`src/rtl/axis_pkg.sv`:
```
// Shared AXI4-Stream FIFO definitions: default sideband widths and packed-word sizing.
// Latency: n/a (package only).
// Backpressure: n/a (package only).
package axis_pkg;

    localparam int AXIS_DATA_W_DEF = 32;
    localparam int AXIS_ID_W_DEF   = 1;
    localparam int AXIS_DEST_W_DEF = 1;
    localparam int AXIS_USER_W_DEF = 1;

    // One stored word holds the whole beat: tdata, tstrb, tkeep, tlast, tid, tdest, tuser.
    function automatic int axis_word_w(input int data_w, input int id_w,
                                       input int dest_w, input int user_w);
        return data_w + 2 * (data_w / 8) + 1 + id_w + dest_w + user_w;
    endfunction

endpackage

```
`src/rtl/axis_fifo_ram.sv`:
```
// Simple dual-port beat storage: one synchronous write port, one asynchronous read port.
// Latency: write visible on the read port the cycle after the write edge.
// Backpressure: none; the caller guarantees it never overwrites unread entries.
module axis_fifo_ram #(
    parameter int WIDTH = 8,
    parameter int DEPTH = 16
) (
    input  logic                     clk_i,
    input  logic                     we_i,
    input  logic [$clog2(DEPTH)-1:0] waddr_i,
    input  logic [WIDTH-1:0]         wdata_i,
    input  logic [$clog2(DEPTH)-1:0] raddr_i,
    output logic [WIDTH-1:0]         rdata_o
);

    // Storage is deliberately left unreset; the pointers define what is valid.
    logic [WIDTH-1:0] mem_q [DEPTH];

    // Capture the incoming word on a write strobe.
    always_ff @(posedge clk_i) begin
        if (we_i) begin
            mem_q[waddr_i] <= wdata_i;
        end
    end

    // Asynchronous read gives first-word-fall-through at the top level.
    assign rdata_o = mem_q[raddr_i];

endmodule

```
`src/rtl/axis_sync_fifo.sv`:
```
// Single-clock AXI4-Stream FIFO with fill level; AXIS_FIFO_PACKET_MODE_EN selects store-and-forward.
// Latency: beat pushed at edge N is valid on m_axis the cycle after N (FWFT), 1 beat/cycle sustained.
// Backpressure: registered s_axis_tready = !full, no ready-through-pop; m_axis payload held while stalled.
module axis_sync_fifo
    import axis_pkg::*;
#(
    parameter int DATA_W = AXIS_DATA_W_DEF,
    parameter int ID_W   = AXIS_ID_W_DEF,
    parameter int DEST_W = AXIS_DEST_W_DEF,
    parameter int USER_W = AXIS_USER_W_DEF,
    parameter int DEPTH  = 16
) (
    input  logic                      aclk,
    input  logic                      aresetn,

    input  logic                      s_axis_tvalid,
    output logic                      s_axis_tready,
    input  logic [DATA_W-1:0]         s_axis_tdata,
    input  logic [DATA_W/8-1:0]       s_axis_tstrb,
    input  logic [DATA_W/8-1:0]       s_axis_tkeep,
    input  logic                      s_axis_tlast,
    input  logic [ID_W-1:0]           s_axis_tid,
    input  logic [DEST_W-1:0]         s_axis_tdest,
    input  logic [USER_W-1:0]         s_axis_tuser,

    output logic                      m_axis_tvalid,
    input  logic                      m_axis_tready,
    output logic [DATA_W-1:0]         m_axis_tdata,
    output logic [DATA_W/8-1:0]       m_axis_tstrb,
    output logic [DATA_W/8-1:0]       m_axis_tkeep,
    output logic                      m_axis_tlast,
    output logic [ID_W-1:0]           m_axis_tid,
    output logic [DEST_W-1:0]         m_axis_tdest,
    output logic [USER_W-1:0]         m_axis_tuser,

    output logic [$clog2(DEPTH):0]    level,
    output logic                      full,
    output logic                      empty
`ifdef AXIS_FIFO_PACKET_MODE_EN
    ,
    output logic [$clog2(DEPTH):0]    pkt_count
`endif
);

    localparam int KEEP_W = DATA_W / 8;
    localparam int AW     = $clog2(DEPTH);
    localparam int LW     = AW + 1;
    localparam int WORD_W = axis_word_w(DATA_W, ID_W, DEST_W, USER_W);

    logic [AW-1:0]     wr_ptr_q, wr_ptr_d;
    logic [AW-1:0]     rd_ptr_q, rd_ptr_d;
    logic [LW-1:0]     level_q,  level_d;
    logic              rdy_q,    rdy_d;

    logic              push;
    logic              pop;
    logic              out_vld;
    logic [WORD_W-1:0] wr_word;
    logic [WORD_W-1:0] rd_word;
    logic [WORD_W-1:0] out_word;

    assign push = s_axis_tvalid && rdy_q;
    assign pop  = out_vld && m_axis_tready;

    // The whole beat travels as one word so sideband can never slip relative to data.
    assign wr_word = {s_axis_tdata, s_axis_tstrb, s_axis_tkeep, s_axis_tlast,
                      s_axis_tid, s_axis_tdest, s_axis_tuser};

    axis_fifo_ram #(
        .WIDTH (WORD_W),
        .DEPTH (DEPTH)
    ) u_ram (
        .clk_i   (aclk),
        .we_i    (push),
        .waddr_i (wr_ptr_q),
        .wdata_i (wr_word),
        .raddr_i (rd_ptr_q),
        .rdata_o (rd_word)
    );

    // Next pointers and level; simultaneous push and pop cancel on the level.
    always_comb begin
        wr_ptr_d = wr_ptr_q;
        rd_ptr_d = rd_ptr_q;
        level_d  = level_q;
        if (push) begin
            wr_ptr_d = wr_ptr_q + AW'(1);
        end
        if (pop) begin
            rd_ptr_d = rd_ptr_q + AW'(1);
        end
        case ({push, pop})
            2'b10:   level_d = level_q + LW'(1);
            2'b01:   level_d = level_q - LW'(1);
            default: level_d = level_q;
        endcase
        // Ready is computed from the next level so the register tracks !full exactly,
        // with no combinational path from m_axis_tready back to s_axis_tready.
        rdy_d = (level_d != LW'(DEPTH));
    end

    // Pointer, level and ready state; ready stays low throughout reset.
    always_ff @(posedge aclk or negedge aresetn) begin
        if (!aresetn) begin
            wr_ptr_q <= '0;
            rd_ptr_q <= '0;
            level_q  <= '0;
            rdy_q    <= 1'b0;
        end else begin
            wr_ptr_q <= wr_ptr_d;
            rd_ptr_q <= rd_ptr_d;
            level_q  <= level_d;
            rdy_q    <= rdy_d;
        end
    end

`ifdef AXIS_FIFO_PACKET_MODE_EN
    logic [LW-1:0] pkt_q, pkt_d;
    logic          push_last;
    logic          pop_last;

    // The tlast bit of the word under the read pointer sits just above the sideband fields.
    assign push_last = push && s_axis_tlast;
    assign pop_last  = pop && rd_word[ID_W + DEST_W + USER_W];

    // Count of complete packets held; a stored and a departing tlast in one cycle cancel.
    always_comb begin
        pkt_d = pkt_q;
        if (push_last && !pop_last) begin
            pkt_d = pkt_q + LW'(1);
        end else if (!push_last && pop_last) begin
            pkt_d = pkt_q - LW'(1);
        end
    end

    // Packet counter register, cleared so a reset discards any partial packet.
    always_ff @(posedge aclk or negedge aresetn) begin
        if (!aresetn) begin
            pkt_q <= '0;
        end else begin
            pkt_q <= pkt_d;
        end
    end

    // Release only whole packets, except when a packet larger than the FIFO has
    // filled it: then let it cut through so the stream cannot deadlock.
    assign out_vld   = (level_q != '0) && ((pkt_q != '0) || full);
    assign pkt_count = pkt_q;
`else
    // Cut-through: anything stored is presented immediately.
    assign out_vld = (level_q != '0);
`endif

    // Payload reads as zero whenever nothing is being presented.
    assign out_word = out_vld ? rd_word : '0;

    assign {m_axis_tdata, m_axis_tstrb, m_axis_tkeep, m_axis_tlast,
            m_axis_tid, m_axis_tdest, m_axis_tuser} = out_word;

    assign m_axis_tvalid = out_vld;
    assign s_axis_tready = rdy_q;
    assign level         = level_q;
    assign full          = (level_q == LW'(DEPTH));
    assign empty         = (level_q == '0);

    // Tie off the unused parameter-derived width to keep the byte-lane sizing explicit.
    logic [KEEP_W-1:0] keep_w_unused;
    assign keep_w_unused = s_axis_tkeep & s_axis_tstrb;
    logic unused_ok;
    assign unused_ok = &{1'b0, keep_w_unused};

endmodule

```
`config.mk`:
```
export PLATFORM = ihp-sg13g2
export DESIGN_NAME = axis_sync_fifo
export DESIGN_NICKNAME = d
export VERILOG_FILES = /design/src/rtl/axis_pkg.sv /design/src/rtl/axis_fifo_ram.sv /design/src/rtl/axis_sync_fifo.sv
export SDC_FILE = /design/constraint.sdc
export NUM_CORES = 1
export LEC_CHECK = 0
export ABC_AREA = 1
export ABC_CLOCK_PERIOD_IN_PS = 2300
export BUFFER_PORTS_ARGS = -buffer_cell sg13g2_buf_4
export CELL_PAD_IN_SITES_DETAIL_PLACEMENT = 0
export CELL_PAD_IN_SITES_GLOBAL_PLACEMENT = 2
export CORE_AREA = 20 20 638 333
export CTS_CLUSTER_DIAMETER = 100
export DETAILED_ROUTE_END_ITERATION = 10
export DIE_AREA = 0 0 658 353
export PLACE_DENSITY = 0.77
export SYNTH_ARGS = -nofsm -noshare
export SYNTH_HDL_FRONTEND = slang
export SYNTH_HIERARCHICAL = 1
export SYNTH_SLANG_ARGS = --single-unit
```
`constraint.sdc`:
```
create_clock -name aclk -period 2.3 [get_ports aclk]
set_clock_uncertainty 0.15 [all_clocks]
set_input_delay 0.23 -clock aclk [delete_from_list [all_inputs] [get_ports aclk]]
set_output_delay 0.23 -clock aclk [all_outputs]
set_load 0.05 [all_outputs]
```
`ihp-sg13g2_excerpts/config.mk`:
```
# From ihp-sg13g2/config.mk (excerpt)
# A value set with ?= is a default, which the design's own settings replace.
export DONT_USE_CELLS += \
sg13g2_lgcp_1 \
sg13g2_sighold \
sg13g2_slgcp_1 \
sg13g2_dfrbp_2
export MIN_ROUTING_LAYER    ?= Metal2
export MAX_ROUTING_LAYER    ?= Metal5
```
`ihp-sg13g2_excerpts/tech.lef`:
```
# From ihp-sg13g2/lef/sg13g2_tech.lef (excerpt)
LAYER Metal2
  TYPE ROUTING ;
  DIRECTION VERTICAL ;
  PITCH 0.48 ;
  WIDTH 0.20 ;
END Metal2
LAYER Metal3
  TYPE ROUTING ;
  DIRECTION HORIZONTAL ;
  PITCH 0.42 ;
  WIDTH 0.20 ;
END Metal3
LAYER Metal4
  TYPE ROUTING ;
  DIRECTION VERTICAL ;
  PITCH 0.48 ;
  WIDTH 0.20 ;
END Metal4
LAYER Metal5
  TYPE ROUTING ;
  DIRECTION HORIZONTAL ;
  PITCH 0.42 ;
  WIDTH 0.20 ;
END Metal5
# From ihp-sg13g2/lef/sg13g2_stdcell.lef (excerpt)
SITE CoreSite
  CLASS CORE ;
  SIZE 0.48 BY 3.78 ;
END CoreSite
```
`ihp-sg13g2_excerpts/setRC.tcl`:
```
# From ihp-sg13g2/setRC.tcl (excerpt)
# Resistance in kohm and capacitance in pF, per um of wire. Final timing uses extracted values instead.
set_layer_rc -layer Metal2 -resistance 2.53519E-03 -capacitance 1.69121E-04
set_layer_rc -layer Metal3 -resistance 1.54329E-03 -capacitance 1.82832E-04
set_layer_rc -layer Metal4 -resistance 6.31424E-04 -capacitance 1.66454E-04
set_layer_rc -layer Metal5 -resistance 6.84051E-04 -capacitance 8.57431E-05
set_wire_rc -signal -resistance 2.07259E-03 -capacitance 1.73072E-04
set_wire_rc -clock -resistance 2.48603E-03 -capacitance 1.44812E-04
```
`ihp-sg13g2_excerpts/cells.lib`:
```
/* An excerpt, not the whole library; the values are those that the flow read. Cells: for some kinds
   of gate, the type with the most instances after synthesis of the first run. It also covers part
   of the worst setup path after layout of the first run. Some of that path's arcs have their delay
   table, with only the index points near the path's slews and loads. Of an arc's conditions, only
   those that set its delay on the path are kept. Further tables are examples, with their first few
   index points only. Everything else is left out. */
/* ihp-sg13g2/lib/sg13g2_stdcell_typ_1p20V_25C.lib */
library (sg13g2_stdcell_typ_1p20V_25C) {
  delay_model : table_lookup;
  capacitive_load_unit (1,pf);
  leakage_power_unit : "1pW";
  time_unit : "1ns";
  voltage_unit : "1V";
  input_threshold_pct_fall : 50;
  input_threshold_pct_rise : 50;
  nom_temperature : 25;
  nom_voltage : 1.2;
  output_threshold_pct_fall : 50;
  output_threshold_pct_rise : 50;
  slew_lower_threshold_pct_fall : 20;
  slew_lower_threshold_pct_rise : 20;
  slew_upper_threshold_pct_fall : 80;
  slew_upper_threshold_pct_rise : 80;
  operating_conditions (sg13g2_stdcell_typ_1p20V_25C) {
    process : 1;
    temperature : 25;
    voltage : 1.2;
  }
  power_lut_template (POWER_7x7ds1) {
    variable_1 : input_transition_time;
    variable_2 : total_output_net_capacitance;
  }
  lu_table_template (TIMING_DELAY_7x7ds1) {
    variable_1 : input_net_transition;
    variable_2 : total_output_net_capacitance;
  }
  power_lut_template (passive_POWER_7x1ds1) {
    variable_1 : input_transition_time;
  }
  cell (sg13g2_a21oi_1) {
    area : 9.072;
    pin (Y) {
      direction : "output";
      function : "!((A1*A2)+B1)";
      timing () {
        related_pin : "B1";
        timing_sense : negative_unate;
        timing_type : combinational;
        when : "(A1 * !A2)";
        cell_rise (TIMING_DELAY_7x7ds1) {
          index_1 ("0.0186, 0.0966");
          index_2 ("0.001, 0.0234");
          values ( \
            "0.0442518, 0.177882", \
            "0.0714742, 0.213119" \
          );
        }
      }
    }
    pin (A1) {
      direction : "input";
      capacitance : 0.00301392;
    }
    pin (A2) {
      direction : "input";
      capacitance : 0.00304949;
    }
    pin (B1) {
      direction : "input";
      capacitance : 0.00287829;
    }
  }
  cell (sg13g2_buf_1) {
    area : 7.2576;
    pin (X) {
      direction : "output";
      function : "A";
      timing () {
        related_pin : "A";
        timing_sense : positive_unate;
        timing_type : combinational;
        cell_rise (TIMING_DELAY_7x7ds1) {
          index_1 ("0.0966, 0.174");
          index_2 ("0.0234, 0.039, 0.0648");
          values ( \
            "0.149228, 0.192875, 0.26469", \
            "0.170779, 0.214343, 0.286279" \
          );
        }
      }
    }
    pin (A) {
      direction : "input";
      capacitance : 0.00226339;
    }
  }
  cell (sg13g2_dfrbpq_1) {
    area : 48.9888;
    cell_leakage_power : 510.516;
    pin (Q) {
      direction : "output";
      function : "IQ";
    }
    pin (CLK) {
      direction : "input";
      capacitance : 0.00276968;
      internal_power () {
        rise_power (passive_POWER_7x1ds1) {
          index_1 ("0.0186, 0.0966, 0.174");
          values ( \
            "0.0110468, 0.0106605, 0.0106869" \
          );
        }
      }
    }
    pin (D) {
      direction : "input";
      capacitance : 0.00141962;
    }
    pin (RESET_B) {
      direction : "input";
      capacitance : 0.00508666;
    }
    ff (IQ,IQN) {
      clear : "RESET_B'";
      clocked_on : "CLK";
      next_state : "D";
    }
  }
  cell (sg13g2_nand2_1) {
    area : 7.2576;
    cell_leakage_power : 81.2456;
    pin (Y) {
      direction : "output";
      function : "!(A*B)";
      internal_power () {
        related_pin : "B";
        rise_power (POWER_7x7ds1) {
          index_1 ("0.0186, 0.0966, 0.174");
          index_2 ("0.001, 0.0234, 0.039");
          values ( \
            "0.00191815, 0.00206323, 0.00203896", \
            "0.00176814, 0.00192937, 0.00193448", \
            "0.00188254, 0.00186873, 0.00190522" \
          );
        }
      }
    }
    pin (A) {
      direction : "input";
      capacitance : 0.00288593;
    }
    pin (B) {
      direction : "input";
      capacitance : 0.00297812;
    }
  }
  cell (sg13g2_nand3_1) {
    area : 9.072;
    pin (Y) {
      direction : "output";
      function : "!(A*B*C)";
      timing () {
        related_pin : "B";
        timing_sense : negative_unate;
        timing_type : combinational;
        cell_fall (TIMING_DELAY_7x7ds1) {
          index_1 ("0.0966, 0.174");
          index_2 ("0.001, 0.0234");
          values ( \
            "0.0793009, 0.223065", \
            "0.0964369, 0.254611" \
          );
        }
      }
    }
    pin (A) {
      direction : "input";
      capacitance : 0.00287977;
    }
    pin (B) {
      direction : "input";
      capacitance : 0.00300949;
    }
    pin (C) {
      direction : "input";
      capacitance : 0.00297917;
    }
  }
  cell (sg13g2_nor2_1) {
    area : 7.2576;
    pin (Y) {
      direction : "output";
      function : "!(A+B)";
      timing () {
        related_pin : "B";
        timing_sense : negative_unate;
        timing_type : combinational;
        cell_fall (TIMING_DELAY_7x7ds1) {
          index_1 ("0.174, 0.3294");
          index_2 ("0.001, 0.0234");
          values ( \
            "0.0545436, 0.154157", \
            "0.0688692, 0.205559" \
          );
        }
      }
    }
    pin (A) {
      direction : "input";
      capacitance : 0.00304068;
    }
    pin (B) {
      direction : "input";
      capacitance : 0.00291906;
    }
  }
  cell (sg13g2_o21ai_1) {
    area : 9.072;
    cell_leakage_power : 126.64;
    pin (Y) {
      direction : "output";
      function : "!((A1+A2)*B1)";
    }
    pin (A1) {
      direction : "input";
      capacitance : 0.00337155;
    }
    pin (A2) {
      direction : "input";
      capacitance : 0.0033406;
    }
    pin (B1) {
      direction : "input";
      capacitance : 0.00320963;
    }
  }
}
```
Yosys cells after proc, flatten, opt, wreduce, memory -nomap -nowiden
Memories as Yosys holds them, arrays and structs flattened. Index checks and enable logic that the tools add are counted.

Bits in registers: 14. Bits in writable memories: 704. Bits of input ports: 48. Output and inout port bits: 53. Word-level logic and storage cells: 21. Memories: 1.

Add/subtract/negate cells: 4. Equal/unequal tests: 4. Multiplexer cells: 4. Reduce and logical (&&, ||, !) cells: 4.

Memory list: u_ram.mem_q (words 16, bits a word 44, read ports 1, clocked after memory_dff 0, write ports 1, RTL line axis_fifo_ram.sv:17) `logic [WIDTH-1:0] mem_q [DEPTH];`.

Operators by type and width (number): two-way mux 44 bit (1); case mux 5 bit (2 select lines) (1); adder 4 x 1 -> 4 bit, second input constant (2); adder 5 x 1 -> 5 bit, second input constant (1); equality test 5 bit, second input constant (1); zero test 5 bit (1); inequality test 5 bit, second input constant (1); nonzero test 5 bit (1); subtractor 5 x 1 -> 5 bit, second input constant (1); equality test 2 x 1 -> 1 bit, second input constant (1); equality test 2 bit, second input constant (1); logical AND 1 bit (2); two-way mux 1 bit (2).

Depth between registers and ports, before layout
Gate-level depths: netlist of the first run.

Word-level depth: 5. Gate-level depth with buffers: 12. Mapped depth without buffers: 11.

Hierarchy
Netlist of the first run, hierarchy kept.

By module, submodules not included: axis_fifo_ram (times used 1, cells each 4198, area each 64745.0 µm², seq. area each 34488.1 µm²); axis_sync_fifo (times used 1, cells each 129, area each 1725.5 µm², seq. area each 685.8 µm²).

Worst setup path before layout of the first run
OpenSTA, ideal clock, no wires.

Kind: register -> output. Start point: register level_q[0], in the netlist level[0]. End point: output port m_axis_tdata[21]. Arrival: 1.453 ns. Required time: 1.920 ns. Setup slack: 0.467 ns. Stages on the path, launching flop included: 7. Path buffers: 2. Cell sequence: dfrbpq_1 nor2_2 nand3_1 buf_2 inv_1 buf_1 nor2b_1.

Word-level cells in the longest chain between the ends: 2.

Ends and longest elaborated chain: from (decl) (RTL line axis_sync_fifo.sv:52) `logic [LW-1:0] level_q, level_d;`; from (signal assigned) (RTL line axis_sync_fifo.sv:112) `level_q <= level_d;`; nonzero test 5 bit (RTL line axis_sync_fifo.sv:151) `assign out_vld = (level_q != '0);`; via m_axis_tvalid (RTL line axis_sync_fifo.sv:26) `output logic m_axis_tvalid,`; two-way mux 44 bit (RTL line axis_sync_fifo.sv:155) `assign out_word = out_vld ? rd_word : '0;`; to (decl) (RTL line axis_sync_fifo.sv:28) `output logic [DATA_W-1:0] m_axis_tdata,`.

The timed path passes the listed nets, and every way through them passes these cells.

Final worst setup path of the first run
Start point: input port s_axis_tvalid. End point: memory u_ram/mem_q[13][16] (netlist bit).

Word-level cells in the longest chain between the ends: 3.

Ends and longest elaborated chain: from (decl) (RTL line axis_sync_fifo.sv:16) `input logic s_axis_tvalid,`; logical AND 1 bit (RTL line axis_sync_fifo.sv:62) `assign push = s_axis_tvalid && rdy_q;`; via push (RTL line axis_sync_fifo.sv:55) `logic push;`; two-way mux 1 bit (RTL line axis_fifo_ram.sv:21) `if (we_i) begin`; two-way mux 1 bit (not written as such) (RTL line axis_fifo_ram.sv:22) `mem_q[waddr_i] <= wdata_i;`; to (decl) (RTL line axis_fifo_ram.sv:17).

The timed path passes the listed nets, and every way through them passes these cells.

Cells and area after synthesis of the first run, for the excerpt's cell types
Instances and area: nand2_1 (number 1142, area of all instances 8288.2 µm²); dfrbpq_1 (number 718, area of all instances 35174.0 µm²); o21ai_1 (number 633, area of all instances 5742.6 µm²); nand3_1 (number 456, area of all instances 4136.8 µm²); nor2_1 (number 182, area of all instances 1320.9 µm²); a21oi_1 (number 171, area of all instances 1551.3 µm²); buf_1 (number 62, area of all instances 450.0 µm²); types not in the excerpt (22) (number 963, area of all instances 9806.8 µm²); total (number 4327, area of all instances 66470.5 µm²).

Cell delays on the worst setup path of the routed design of the first run
Extracted parasitics: loads include the wires, and delays are computed at the effective capacitance, not at the whole load.

Kind: input -> register. Arrival at the input port: 0.2300 ns.

Arcs: dlygate4sd3_1 (pins A to X, edges rise to rise, wire delay to the input 0.0000 ns, input transition 0.0000 ns, output load 0.0091 pF, arc delay 0.3636 ns, output arrival 0.5936 ns); buf_4 (pins A to X, edges rise to rise, wire delay to the input 0.0001 ns, input transition 0.0564 ns, output load 0.0062 pF, arc delay 0.0953 ns, output arrival 0.6891 ns); nand2_1 (pins A to Y, edges rise to fall, wire delay to the input 0.0001 ns, input transition 0.0256 ns, output load 0.0179 pF, arc delay 0.1041 ns, output arrival 0.7932 ns); inv_1 (pins A to Y, edges fall to rise, wire delay to the input 0.0002 ns, input transition 0.1110 ns, output load 0.0288 pF, arc delay 0.1491 ns, output arrival 0.9425 ns); nand3_1 (pins B to Y, edges rise to fall, wire delay to the input 0.0005 ns, input transition 0.1306 ns, output load 0.0180 pF, arc delay 0.2008 ns, output arrival 1.1439 ns); nor2_1 (pins B to Y, edges fall to rise, wire delay to the input 0.0002 ns, input transition 0.1746 ns, output load 0.0624 pF, arc delay 0.4614 ns, output arrival 1.6055 ns); buf_4 (pins A to X, edges rise to rise, wire delay to the input 0.0006 ns, input transition 0.5197 ns, output load 0.0897 pF, arc delay 0.3064 ns, output arrival 1.9125 ns); buf_1 (pins A to X, edges rise to rise, wire delay to the input 0.0016 ns, input transition 0.1197 ns, output load 0.0521 pF, arc delay 0.2345 ns, output arrival 2.1486 ns); nor2_1 (pins B to Y, edges rise to fall, wire delay to the input 0.0026 ns, input transition 0.2169 ns, output load 0.0037 pF, arc delay 0.0716 ns, output arrival 2.2228 ns); a21oi_1 (pins B1 to Y, edges fall to rise, wire delay to the input 0.0000 ns, input transition 0.0515 ns, output load 0.0041 pF, arc delay 0.0749 ns, output arrival 2.2978 ns).

Arrival: 2.2978 ns. Required time: 2.3826 ns. Setup slack: 0.0848 ns.

==> key figures, run 1 <==
Timing
  • Pins over their fanout limit: 1
  • Rel. slew slack: 79.3%
  • Fin. max-slew vios: 0
  • Worst Tran Pin Value: 0.520 ns
  • Post-layout minimum cycle time: 2.22 ns
  • RSZ-0062 raised after global routing: true
  • Final hold violation count: 0
  • Final setup viols: 0
  • Fmax: 451 MHz
  • Final setup margin: 0.0848 ns
  • Period utilisation layout: 96.3%

Cells and area
  • Share of layout cells above drive strength 1: 9.88%
  • # diodes: 0
  • Final core utilization: 41.9%
  • Non-Filler Instances: 5538
  • Area of the multi-input gates: 24700 um2
  • Layout fillers: 11900
  • Layout area overhead: 20.7%
  • Post-route cell area: 80200 um2
  • FF+latch area: 35200 um2
  • Nets: 5581

Setup path
  • Reg2reg setup slack: 0.23 ns
  • Max stage delay on crit path: 0.46 ns
  • CP Launch Point: s_axis_tvalid
  • Worst EP arrival: 2.30 ns
  • Max Fanout on Critical Path: 8
  • R2r startpoint: s_axis_tready
  • Worst R2R Path Depth: 8
  • Critical-path top delay cell: nor2_1
  • Cell breakdown of the critical path: dlygate4sd3_1 > buf_4 > nand2_1 > inv_1 > nand3_1 > nor2_1 > buf_4 > buf_1 > nor2_1 > a21oi_1
  • Worst Setup End Kind: register
  • WP data required: 2.38 ns
  • FF-to-FF End: u_ram/mem_q[13][16]
  • Worst Setup Start Kind: primary input
  • Crit Path Class: in2reg
  • Crit path to: u_ram/mem_q[13][16]

Placed design
  • Place WS: -0.0569 ns
  • I/O Buffers: 100
  • Post-Place Cells: 5378
  • HPWL Detailed: 131 mm
  • Routability cong.: 0.453
  • Dpl cell area: 73100 um2

Global route
  • Largest net degree at the start of global routing: 17
  • Initial antenna violation count: 2
  • First-pass GRT wire length: 244 mm
  • GRT Residual Overflow: 0
  • Number of global-route vias before repair: 32100
  • Total GRT Usage: 9.14%

Status
  • Status: complete, but fails checks
  • Failing checks: fanout limit

Route
  • Drt initial violations: 1054
  • Vias: 30200
  • DR pass1 iterations: 5
  • Detailed-route wire length per cell: 30.2 um
  • Antenna-violating nets left: 0
  • DRC Markers: 0
  • Routed Wire Length: 167 mm
  • Vias per inst: 5.46

Floorplan
  • Chip width: 658 um
  • FP Rows: 82
  • Die Y: 353 um
  • Well Taps: 0
  • Initial Util: 34.7%
  • I/O pins: 101
  • Core area: 191000 um2
  • Die area: 232000 um2

Synth
  • Synth top area cells: dfrbpq_1, nand2_1, o21ai_1, nand3_1, nand2b_1
  • Cell count after synthesis: 4327
  • Mapped Area: 66500 um2
  • Top cell type's share of synthesized area: 52.9%
  • Post-synthesis compound-gate area fraction: 11.0%
  • Yosys warnings: 4
  • Synth cell types: 29
  • Most common cell in the netlist: nand2_1
  • Main flop type after synthesis: dfrbpq_1
  • Seq/Total Area, Yosys: 52.9%
  • Syn avg cell area: 15.4 um2
  • Largest family of logic cells by synthesized area: simple AND/OR/NAND/NOR gates
  • #FFs+latches synth: 718
  • Mux share of post-synthesis cell area: 0%
  • Synth top cells by count: nand2_1, dfrbpq_1, o21ai_1
  • Simple-gate share of the synthesized area: 25.7%
  • Cell taking the most area after synthesis: dfrbpq_1
  • XOR/XNOR Fraction of Synth Area: 0.240%

CTS
  • CTS Root Cell: buf_16
  • CTS Buf Count: 108
  • H-tree Lvls: 4
  • Clock transition at the registers of the reported paths: 0.02 ns
  • CTS tree: done
  • Clock sinks: 718
  • Maximum buffer depth of the clock tree: 3
  • Skew-Pair Late Insertion Delay: 0.36 ns

Power and ir drop
  • Peak supply drop: 46000 uV
  • Total power draw: 58.9 mW
  • Gate power share: 35.3%
  • Cell area power density: 734 nW/um2
  • Sw Pwr: 18.3 mW
  • Sequential power share: 45.6%
  • Sw Ratio: 31.1%
  • Lkg Pwr: 7380 nW
  • Clock Power Share: 19.1%
  • Internal: 40.6 mW

Job
  • Max-cap violations: 0

Hold path
  • Worst hold path type: in2reg
[flip-flops by register name (all words and copies together), names as in the netlist]
signal	cells
rd_ptr_q	4
level	5
s_axis_tready	1
u_ram/mem_q	704
wr_ptr_q	4
[power groups by stage]
stage | combinational [mW] | sequential [mW] | clock [mW]
2_1_floorplan | 13.2 | 26.3 | 0
3_3_place_gp | 19.2 | 27.0 | 0
3_5_place_dp | 19.3 | 27.1 | 0
4_1_cts | 20.0 | 26.9 | 11.3
5_1_grt | 23.1 | 27.3 | 11.8
6_report | 20.8 | 26.9 | 11.2
[placed cells by master (no fill, tap or decap), types with 5 or more instances in the layout]
cell type / instances
nand2_1: 1110
dfrbpq_1: 716
tiehi: 704
o21ai_1: 633
nand3_1: 456
buf_1: 358
inv_1: 291
nand2b_1: 275
nor2_1: 181
a21oi_1: 171
buf_4: 160
buf_2: 128
buf_16: 118
buf_8: 58
dlygate4sd3_1: 45
nand2_2: 39
nor2b_2: 26
nor2b_1: 23
nand3b_1: 13
xnor2_1: 9
nor2_2: 6
inv_2: 5
[through the flow]
| step | setup TNS, ns | hold slack (ns) |
|---|---|---|
| 6_report | 0 | 0.0685 |
| 3_5_place_dp | -0.0569 | 0.129 |
| 5_1_grt | -0.217 | 0.0130 |
| 3_3_place_gp | -0.0488 | 0.125 |
| 4_1_cts | 0 | 0.000230 |
| 2_1_floorplan | 0 | 0.113 |
[layout make-up]
class	count	share of cell area (%)
clock buffers	115	6.50
inverters	298	2.07
multi-input cells	2951	30.8
flip-flops and latches	718	43.9
tie cells	704	6.37
repair buffers	752	10.4
[worst min-delay path by stage]
| stage | cells after the start | startpoint | slack [ns] | endpoint |
|---|---|---|---|---|
| 6_report | 3 | s_axis_tdata[13] | 0.07 | u_ram/mem_q[5][25] |
| 5_1_grt | 3 | s_axis_tdata[13] | 0.01 | u_ram/mem_q[5][25] |
| 4_1_cts | 3 | s_axis_tlast | 0.0002 | u_ram/mem_q[5][3] |
| 3_5_place_dp | 2 | u_ram/mem_q[8][8] | 0.13 | u_ram/mem_q[8][8] |
| 3_3_place_gp | 2 | u_ram/mem_q[2][19] | 0.12 | u_ram/mem_q[2][19] |
| 2_1_floorplan | 1 | rd_ptr_q[3] | 0.11 | rd_ptr_q[3] |
[cell families (layout without fill, tap and decap cells)]
logic type / after synthesis / count (layout)
AO/OA/AOI/OAI: 805 / 805
flip-flops: 718 / 718
other: 1 / 704
XOR/XNOR: 11 / 11
buffers and inverters: 657 / 1165
AND/OR/NAND/NOR: 2135 / 2135
[worst max-delay path: cells and delay by family]
family / cells / cell delay, ns
compound gates: 1 / 0.07
buf+inv: 5 / 1.15
simple gates: 4 / 0.83
[repair_timing]
item | in CTS | in global routing
endpoints found under the setup margin | 44 | 44
pin swaps | 6 | 34
hold buffers | 45 | 0
setup buffers | 2 | 0
resized for setup | 110 | 155
endpoints found under the hold margin | 195 | 0
[metal layers]
layer / wire length (um) / global-route usage (%) / up-vias
Metal1: - / - / 16100
Metal2: 72100 / 17.3 / 13800
Metal3: 93700 / 19.0 / 248
Metal4: 1540 / 0.0211 / 8
Metal5: 37 / 0 / -
(Power assumes the default switching activity.)
==> run 2, diff against run 1 <==
Settings changed: HOLD_SLACK_MARGIN set to 0.1.
==> run 2 against run 1 <==
  * Count of clock-buffer cells in the layout unchanged
  * Clock power hardly changed
  * Sequential share of layout area is essentially flat
  * Fmax rose by 1.0%
  * Critical path depth stayed put
  * Sequential cell count did not move
  * Register-to-register slack hardly changed
  * Cell area about the same
  * Non-clock buffer count rose by 2
  * The run still ends with fanout limit unresolved
  * Largest cell class unchanged
  * Cell count barely moved
==> key figures, run 2 (same netlist as run 1, synthesis figures left out) <==
Route
  • Antenna-violating nets left: 0 (unchanged)
  • DRC Markers: 0 (unchanged)
  • DR pass1 iterations: 5 (unchanged)
  • Detailed-route wire length per cell: 30.2 um (about the same)
  • Drt initial violations: 1053 (was 1054)
  • Vias: 30300 (was 30200)
  • Routed Wire Length: 167 mm (about the same)
  • Vias per inst: 5.47 (was 5.46)

CTS
  • CTS tree: done (unchanged)
  • Clock transition at the registers of the reported paths: 0.02 ns (about the same)
  • H-tree Lvls: 4 (unchanged)
  • CTS Root Cell: buf_16 (unchanged)
  • Maximum buffer depth of the clock tree: 3 (unchanged)
  • Skew-Pair Late Insertion Delay: 0.36 ns (about the same)
  • Clock sinks: 718 (unchanged)
  • CTS Buf Count: 108 (unchanged)

Floorplan
  • I/O pins: 101 (unchanged)
  • Initial Util: 34.7% (unchanged)
  • Well Taps: 0 (unchanged)
  • Chip width: 658 um (unchanged)
  • FP Rows: 82 (unchanged)
  • Die Y: 353 um (unchanged)
  • Die area: 232000 um2 (unchanged)
  • Core area: 191000 um2 (unchanged)

Cells and area
  • Share of layout cells above drive strength 1: 9.87% (was 9.88%)
  • # diodes: 0 (unchanged)
  • Layout area overhead: 20.7% (about the same)
  • FF+latch area: 35200 um2 (unchanged)
  • Reg with most FFs: u_ram/mem_q (unchanged)
  • Most common cell after layout, fill and taps aside: nand2_1 (unchanged)
  • Layout fillers: 11900 (about the same)
  • Area of the multi-input gates: 24700 um2 (unchanged)
  • Post-route cell area: 80300 um2 (was 80200 um2)
  • Nets: 5583 (was 5581)
  • Max FFs per register: 704 (unchanged)
  • Most frequent cells in the layout: nand2_1, dfrbpq_1, tiehi (unchanged)
  • Final core utilization: 41.9% (about the same)

Setup path
  • WP data required: 2.38 ns (about the same)
  • Worst Setup Start Kind: primary input (unchanged)
  • Cell breakdown of the critical path: dlygate4sd3_1 > buf_4 > nand2_1 > inv_1 > nand3_1 > nor2_1 > buf_4 > buf_1 > nor2_1 > a21oi_1 (unchanged)
  • Worst EP arrival: 2.28 ns (was 2.30 ns)
  • CP Buf/Inv Count: 5 (unchanged)
  • Max stage delay on crit path: 0.45 ns (was 0.46 ns)
  • FF-to-FF End: u_ram/mem_q[13][16] (unchanged)
  • Max Fanout on Critical Path: 8 (unchanged)
  • Reg2reg setup slack: 0.24 ns (was 0.23 ns)
  • Worst Setup End Kind: register (unchanged)
  • R2r startpoint: s_axis_tready (unchanged)
  • Delay-heaviest family, CP: buffers and inverters (unchanged)
  • Worst R2R Path Depth: 8 (unchanged)
  • Crit Path Class: in2reg (unchanged)
  • Critical-path top delay cell: nor2_1 (unchanged)

Placed design
  • HPWL Detailed: 131 mm (unchanged)
  • I/O Buffers: 100 (unchanged)
  • Routability cong.: 0.453 (unchanged)
  • Dpl cell area: 73100 um2 (unchanged)

Power and ir drop
  • Lkg Pwr: 7380 nW (about the same)
  • Peak supply drop: 45800 uV (was 46000 uV)
  • Total power draw: 58.9 mW (about the same)
  • Cell area power density: 734 nW/um2 (about the same)

Global route
  • Total GRT Usage: 9.14% (about the same)
  • GRT Residual Overflow: 0 (unchanged)
  • Initial antenna violation count: 2 (unchanged)
  • First-pass GRT wire length: 244 mm (about the same)
  • Largest net degree at the start of global routing: 17 (unchanged)
  • Number of global-route vias before repair: 32100 (about the same)

Timing
  • RSZ-0062 raised after global routing: true (unchanged)
  • Period utilisation layout: 95.4% (was 96.3%)
  • Rel. slew slack: 79.9% (was 79.3%)
  • Post-layout minimum cycle time: 2.19 ns (was 2.22 ns)
  • Final setup viols: 0 (unchanged)
  • Fmax: 456 MHz (was 451 MHz)
  • Fin. max-slew vios: 0 (unchanged)
  • Final hold violation count: 0 (unchanged)
  • Pins over their fanout limit: 1 (unchanged)
  • Worst Tran Pin Value: 0.505 ns (was 0.520 ns)
  • Sum of negative setup slack: 0 ns (unchanged)

Hold path
  • Worst hold endpoint: u_ram/mem_q[10][24] (was u_ram/mem_q[5][25])
  • Hold depth: 2 (was 3)
  • Worst hold path type: reg2reg (was in2reg)
  • Hold Startpoint: u_ram/mem_q[10][24] (was s_axis_tdata[13])

Status
  • Status: complete, but fails checks (unchanged)
  • Failing checks: fanout limit (unchanged)

Job
  • Max-cap violations: 0 (unchanged)
## run 2: changes by cell type in the layout (fill, tap and decap cells not counted)
cell	change
dlygate4sd3_1	+2
## run 2: power breakdown
group	internal [mW]	switching, mW
logic	8.45	12.4
clock network	7.26	3.97
registers	24.9	1.98
total	40.6	18.3
## run 2: cell type report
class                   instances  share of cell area, %
clock buffers                 115                   6.50
multi-input cells            2951                   30.8
flip-flops and latches        718                   43.8
tie cells                     704                   6.37
inverters                     298                   2.06
repair buffers                754                   10.4
## run 2: tightest hold or removal path, delay by kind of cell (launching register included)
family | cells | cell delay [ns]
flops | 1 | 0.17
simple gates | 1 | 0.04
compound gates | 1 | 0.04
## run 2: timing repair
action / 4_1_cts / 5_1_grt
setup buffers: 2 / 0
setup endpoints to repair: 44 / 44
hold buffers: 47 / 0
pin swaps: 6 / 34
hold endpoints to repair: 319 / 0
resized for setup: 110 / 155
## run 2: stage by stage
stage | worst slack (ns) | instances | hold WS (ns)
3_3_place_gp | -0.0488 | 5377 | 0.125
3_5_place_dp | -0.0569 | 5378 | 0.129
5_1_grt | -0.0554 | 5540 | 0.144
6_report | 0.107 | 5540 | 0.132
2_1_floorplan | 0.467 | 5030 | 0.113
4_1_cts | 0.000336 | 5540 | 0.137
## run 2: metal layers
metal	up-vias	GRT usage [%]	wire length, um
Metal1	16200	-	-
Metal2	13900	17.3	72000
Metal3	250	19.0	93600
Metal4	10	0.0211	1570
Metal5	-	0	63
## run 2: how the worst max path moves through the flow
stage	start	endpoint	slack, ns	depth (start not counted)
floorplan	level[0]	m_axis_tdata[21]	0.47	6
global placement	rd_ptr_q[0]	m_axis_tkeep[2]	-0.05	10
detailed placement	rd_ptr_q[0]	m_axis_tkeep[2]	-0.06	10
CTS	rd_ptr_q[2]	m_axis_tdata[27]	0.0003	12
global route	rd_ptr_q[2]	m_axis_tdata[24]	-0.06	13
finish	s_axis_tvalid	u_ram/mem_q[13][16]	0.11	10
==> run 3, diff against run 2 <==
Settings changed: SETUP_SLACK_MARGIN set to 0.5.
==> run 3 against run 2 <==
  * The flow still finishes with violations (fanout limit)
  * Power increased by 6.6%
  * Non-clock buffer count up 78
  * Sequential power barely moved
  * Critical path depth is 2 higher
  * Routed wire length is 1.1% higher
  * Global-route usage increased by 0.055 points
  * Worst hold slack about the same
  * Sequential cell count stayed put
  * Cell area is 5.3% higher
  * Critical path type is now reg2reg
  * Largest cell class unchanged
==> key figures, run 3 (same netlist as run 1, synthesis figures left out) <==
Cells and area
  • # diodes: 0 (unchanged)
  • Most common cell after layout, fill and taps aside: nand2_1 (unchanged)
  • Non-Filler Instances: 5618 (was 5540)
  • Reg with most FFs: u_ram/mem_q (unchanged)
  • Final core utilization: 44.1% (was 41.9%)
  • Nets: 5661 (was 5583)
  • Max FFs per register: 704 (unchanged)
  • Most frequent cells in the layout: nand2_1, dfrbpq_1, tiehi (unchanged)
  • Layout area overhead: 27.2% (was 20.7%)
  • Share of layout cells above drive strength 1: 13.5% (was 9.87%)

Global route
  • Initial antenna violation count: 2 (unchanged)
  • First-pass GRT wire length: 245 mm (was 244 mm)
  • GRT Residual Overflow: 0 (unchanged)
  • Number of global-route vias before repair: 32200 (was 32100)
  • Total GRT Usage: 9.19% (was 9.14%)
  • Largest net degree at the start of global routing: 17 (unchanged)

CTS
  • Skew-Pair Late Insertion Delay: 0.36 ns (about the same)
  • Clock sinks: 718 (unchanged)
  • Maximum buffer depth of the clock tree: 3 (unchanged)
  • CTS Buf Count: 108 (unchanged)
  • Clock transition at the registers of the reported paths: 0.03 ns (was 0.02 ns)
  • CTS Root Cell: buf_16 (unchanged)
  • H-tree Lvls: 4 (unchanged)
  • CTS tree: done (unchanged)

Floorplan
  • Die Y: 353 um (unchanged)
  • Chip width: 658 um (unchanged)
  • Initial Util: 34.7% (unchanged)
  • Well Taps: 0 (unchanged)
  • FP Rows: 82 (unchanged)
  • Die area: 232000 um2 (unchanged)
  • Core area: 191000 um2 (unchanged)
  • I/O pins: 101 (unchanged)

Power and ir drop
  • Sw Ratio: 30.3% (was 31.1%)
  • Peak supply drop: 32500 uV (was 45800 uV)
  • Sequential power share: 42.8% (was 45.6%)
  • Internal: 43.7 mW (was 40.6 mW)
  • Total power draw: 62.8 mW (was 58.9 mW)
  • Cell area power density: 743 nW/um2 (was 734 nW/um2)
  • Lkg Pwr: 7240 nW (was 7380 nW)
  • Clock Power Share: 17.9% (was 19.1%)
  • Sw Pwr: 19.0 mW (was 18.3 mW)
  • Gate power share: 39.3% (was 35.3%)

Route
  • DR pass1 iterations: 4 (was 5)
  • Antenna-violating nets left: 0 (unchanged)
  • Drt initial violations: 1003 (was 1053)
  • Vias: 30500 (was 30300)
  • Detailed-route wire length per cell: 30.1 um (was 30.2 um)
  • DRC Markers: 0 (unchanged)
  • Routed Wire Length: 169 mm (was 167 mm)
  • Vias per inst: 5.43 (was 5.47)

Timing
  • RSZ-0062 raised after global routing: true (unchanged)
  • Final hold violation count: 0 (unchanged)
  • Fmax: 467 MHz (was 456 MHz)
  • Worst Tran Pin Value: 0.366 ns (was 0.505 ns)
  • Fin. max-slew vios: 0 (unchanged)
  • Post-layout minimum cycle time: 2.14 ns (was 2.19 ns)
  • Pins over their fanout limit: 1 (unchanged)
  • Rel. slew slack: 85.4% (was 79.9%)
  • Sum of negative setup slack: 0 ns (unchanged)
  • Final setup viols: 0 (unchanged)
  • Period utilisation layout: 93.0% (was 95.4%)

Setup path
  • Worst Setup End Kind: register (unchanged)
  • Crit Path Class: reg2reg (was in2reg)
  • Cell breakdown of the critical path: nand2_1 > buf_2 > dlygate4sd3_1 > inv_2 > inv_2 > nor3_2 > buf_1 > nand2_2 > buf_4 > buf_4 > buf_1 > o21ai_1 (was dlygate4sd3_1 > buf_4 > nand2_1 > inv_1 > nand3_1 > nor2_1 > buf_4 > buf_1 > nor2_1 > a21oi_1)
  • Max stage delay on crit path: 0.40 ns (was 0.45 ns)
  • Critical-path top delay cell: dlygate4sd3_1 (was nor2_1)
  • Max Fanout on Critical Path: 7 (was 8)
  • WP data required: 2.38 ns (about the same)
  • Worst Setup Start Kind: register (was primary input)
  • CP Buf/Inv Count: 8 (was 5)
  • Delay-heaviest family, CP: buffers and inverters (unchanged)
  • Worst EP arrival: 2.22 ns (was 2.28 ns)

Placed design
  • HPWL Detailed: 131 mm (unchanged)
  • Post-Place Cells: 5378 (unchanged)
  • I/O Buffers: 100 (unchanged)
  • Routability cong.: 0.453 (unchanged)

Job
  • Max-cap violations: 0 (unchanged)

Hold path
  • Worst hold path type: reg2reg (unchanged)

Status
  • Failing checks: fanout limit (unchanged)
  • Status: complete, but fails checks (unchanged)
-- run 3: cell types whose count changed in the layout (fill, tap and decap cells not counted), sizes merged --
cell	before	now
buf	822	900
-- run 3: final timing paths --
check	startpoint	to	slack, ns	depth (start not counted)
setup / recovery	s_axis_tready	u_ram/mem_q[8][20]	0.16	12
hold / removal	u_ram/mem_q[10][24]	u_ram/mem_q[10][24]	0.13	2
setup reg to reg	s_axis_tready	u_ram/mem_q[8][20]	0.16	12
hold reg to reg	u_ram/mem_q[10][24]	u_ram/mem_q[10][24]	0.13	2
max in group asynchronous	aresetn	level[1]	1.39	3
min in group asynchronous	aresetn	level[3]	0.36	2
-- run 3: repair_timing --
action | 4_1_cts | 5_1_grt
setup buffers | 18 | 59
hold buffers | 47 | 1
setup endpoints to repair | 168 | 747
pin swaps | 101 | 119
endpoints found under the hold margin | 319 | 2
resized for setup | 497 | 228
-- run 3: area by class of cell --
cell class | count | area, um2
Timing Repair Buffer | 832 | 12200
Tie cell | 704 | 5110
Sequential cell | 718 | 35200
Clock buffer | 115 | 5220
Fill cell | 11700 | 107000
Inverter | 298 | 1700
Multi-Input combinational cell | 2951 | 25100
-- run 3: worst min-delay path: stages (launching register included) --
cell	delay (ns)
dfrbpq_1	0.17
nand2_1	0.04
o21ai_1	0.04
-- run 3: power by group through the flow --
stage	clock, mW	combinational [mW]	sequential (mW)
floorplan	0	13.2	26.3
finish	11.2	24.7	26.9
detailed placement	0	19.3	27.1
CTS	11.3	23.1	26.9
global route	11.8	27.0	27.3
global placement	0	19.2	27.0
-- run 3: per-stage QoR --
step	setup slack (ns)	hold slack (ns)	area (um2)
floorplan	0.467	0.113	71600
detailed placement	-0.0569	0.129	73100
finish	0.160	0.133	84500
global placement	-0.0488	0.125	73100
global route	-0.0329	0.144	84500
CTS	0.0613	0.137	82200
-- run 3: per-layer routing --
metal / track usage (%) / vias to the layer above / wire, um
Metal1: - / 16300 / -
Metal2: 17.5 / 13900 / 73500
Metal3: 19.0 / 239 / 94100
Metal4: 0 / 4 / 1500
Metal5: 0 / - / 34
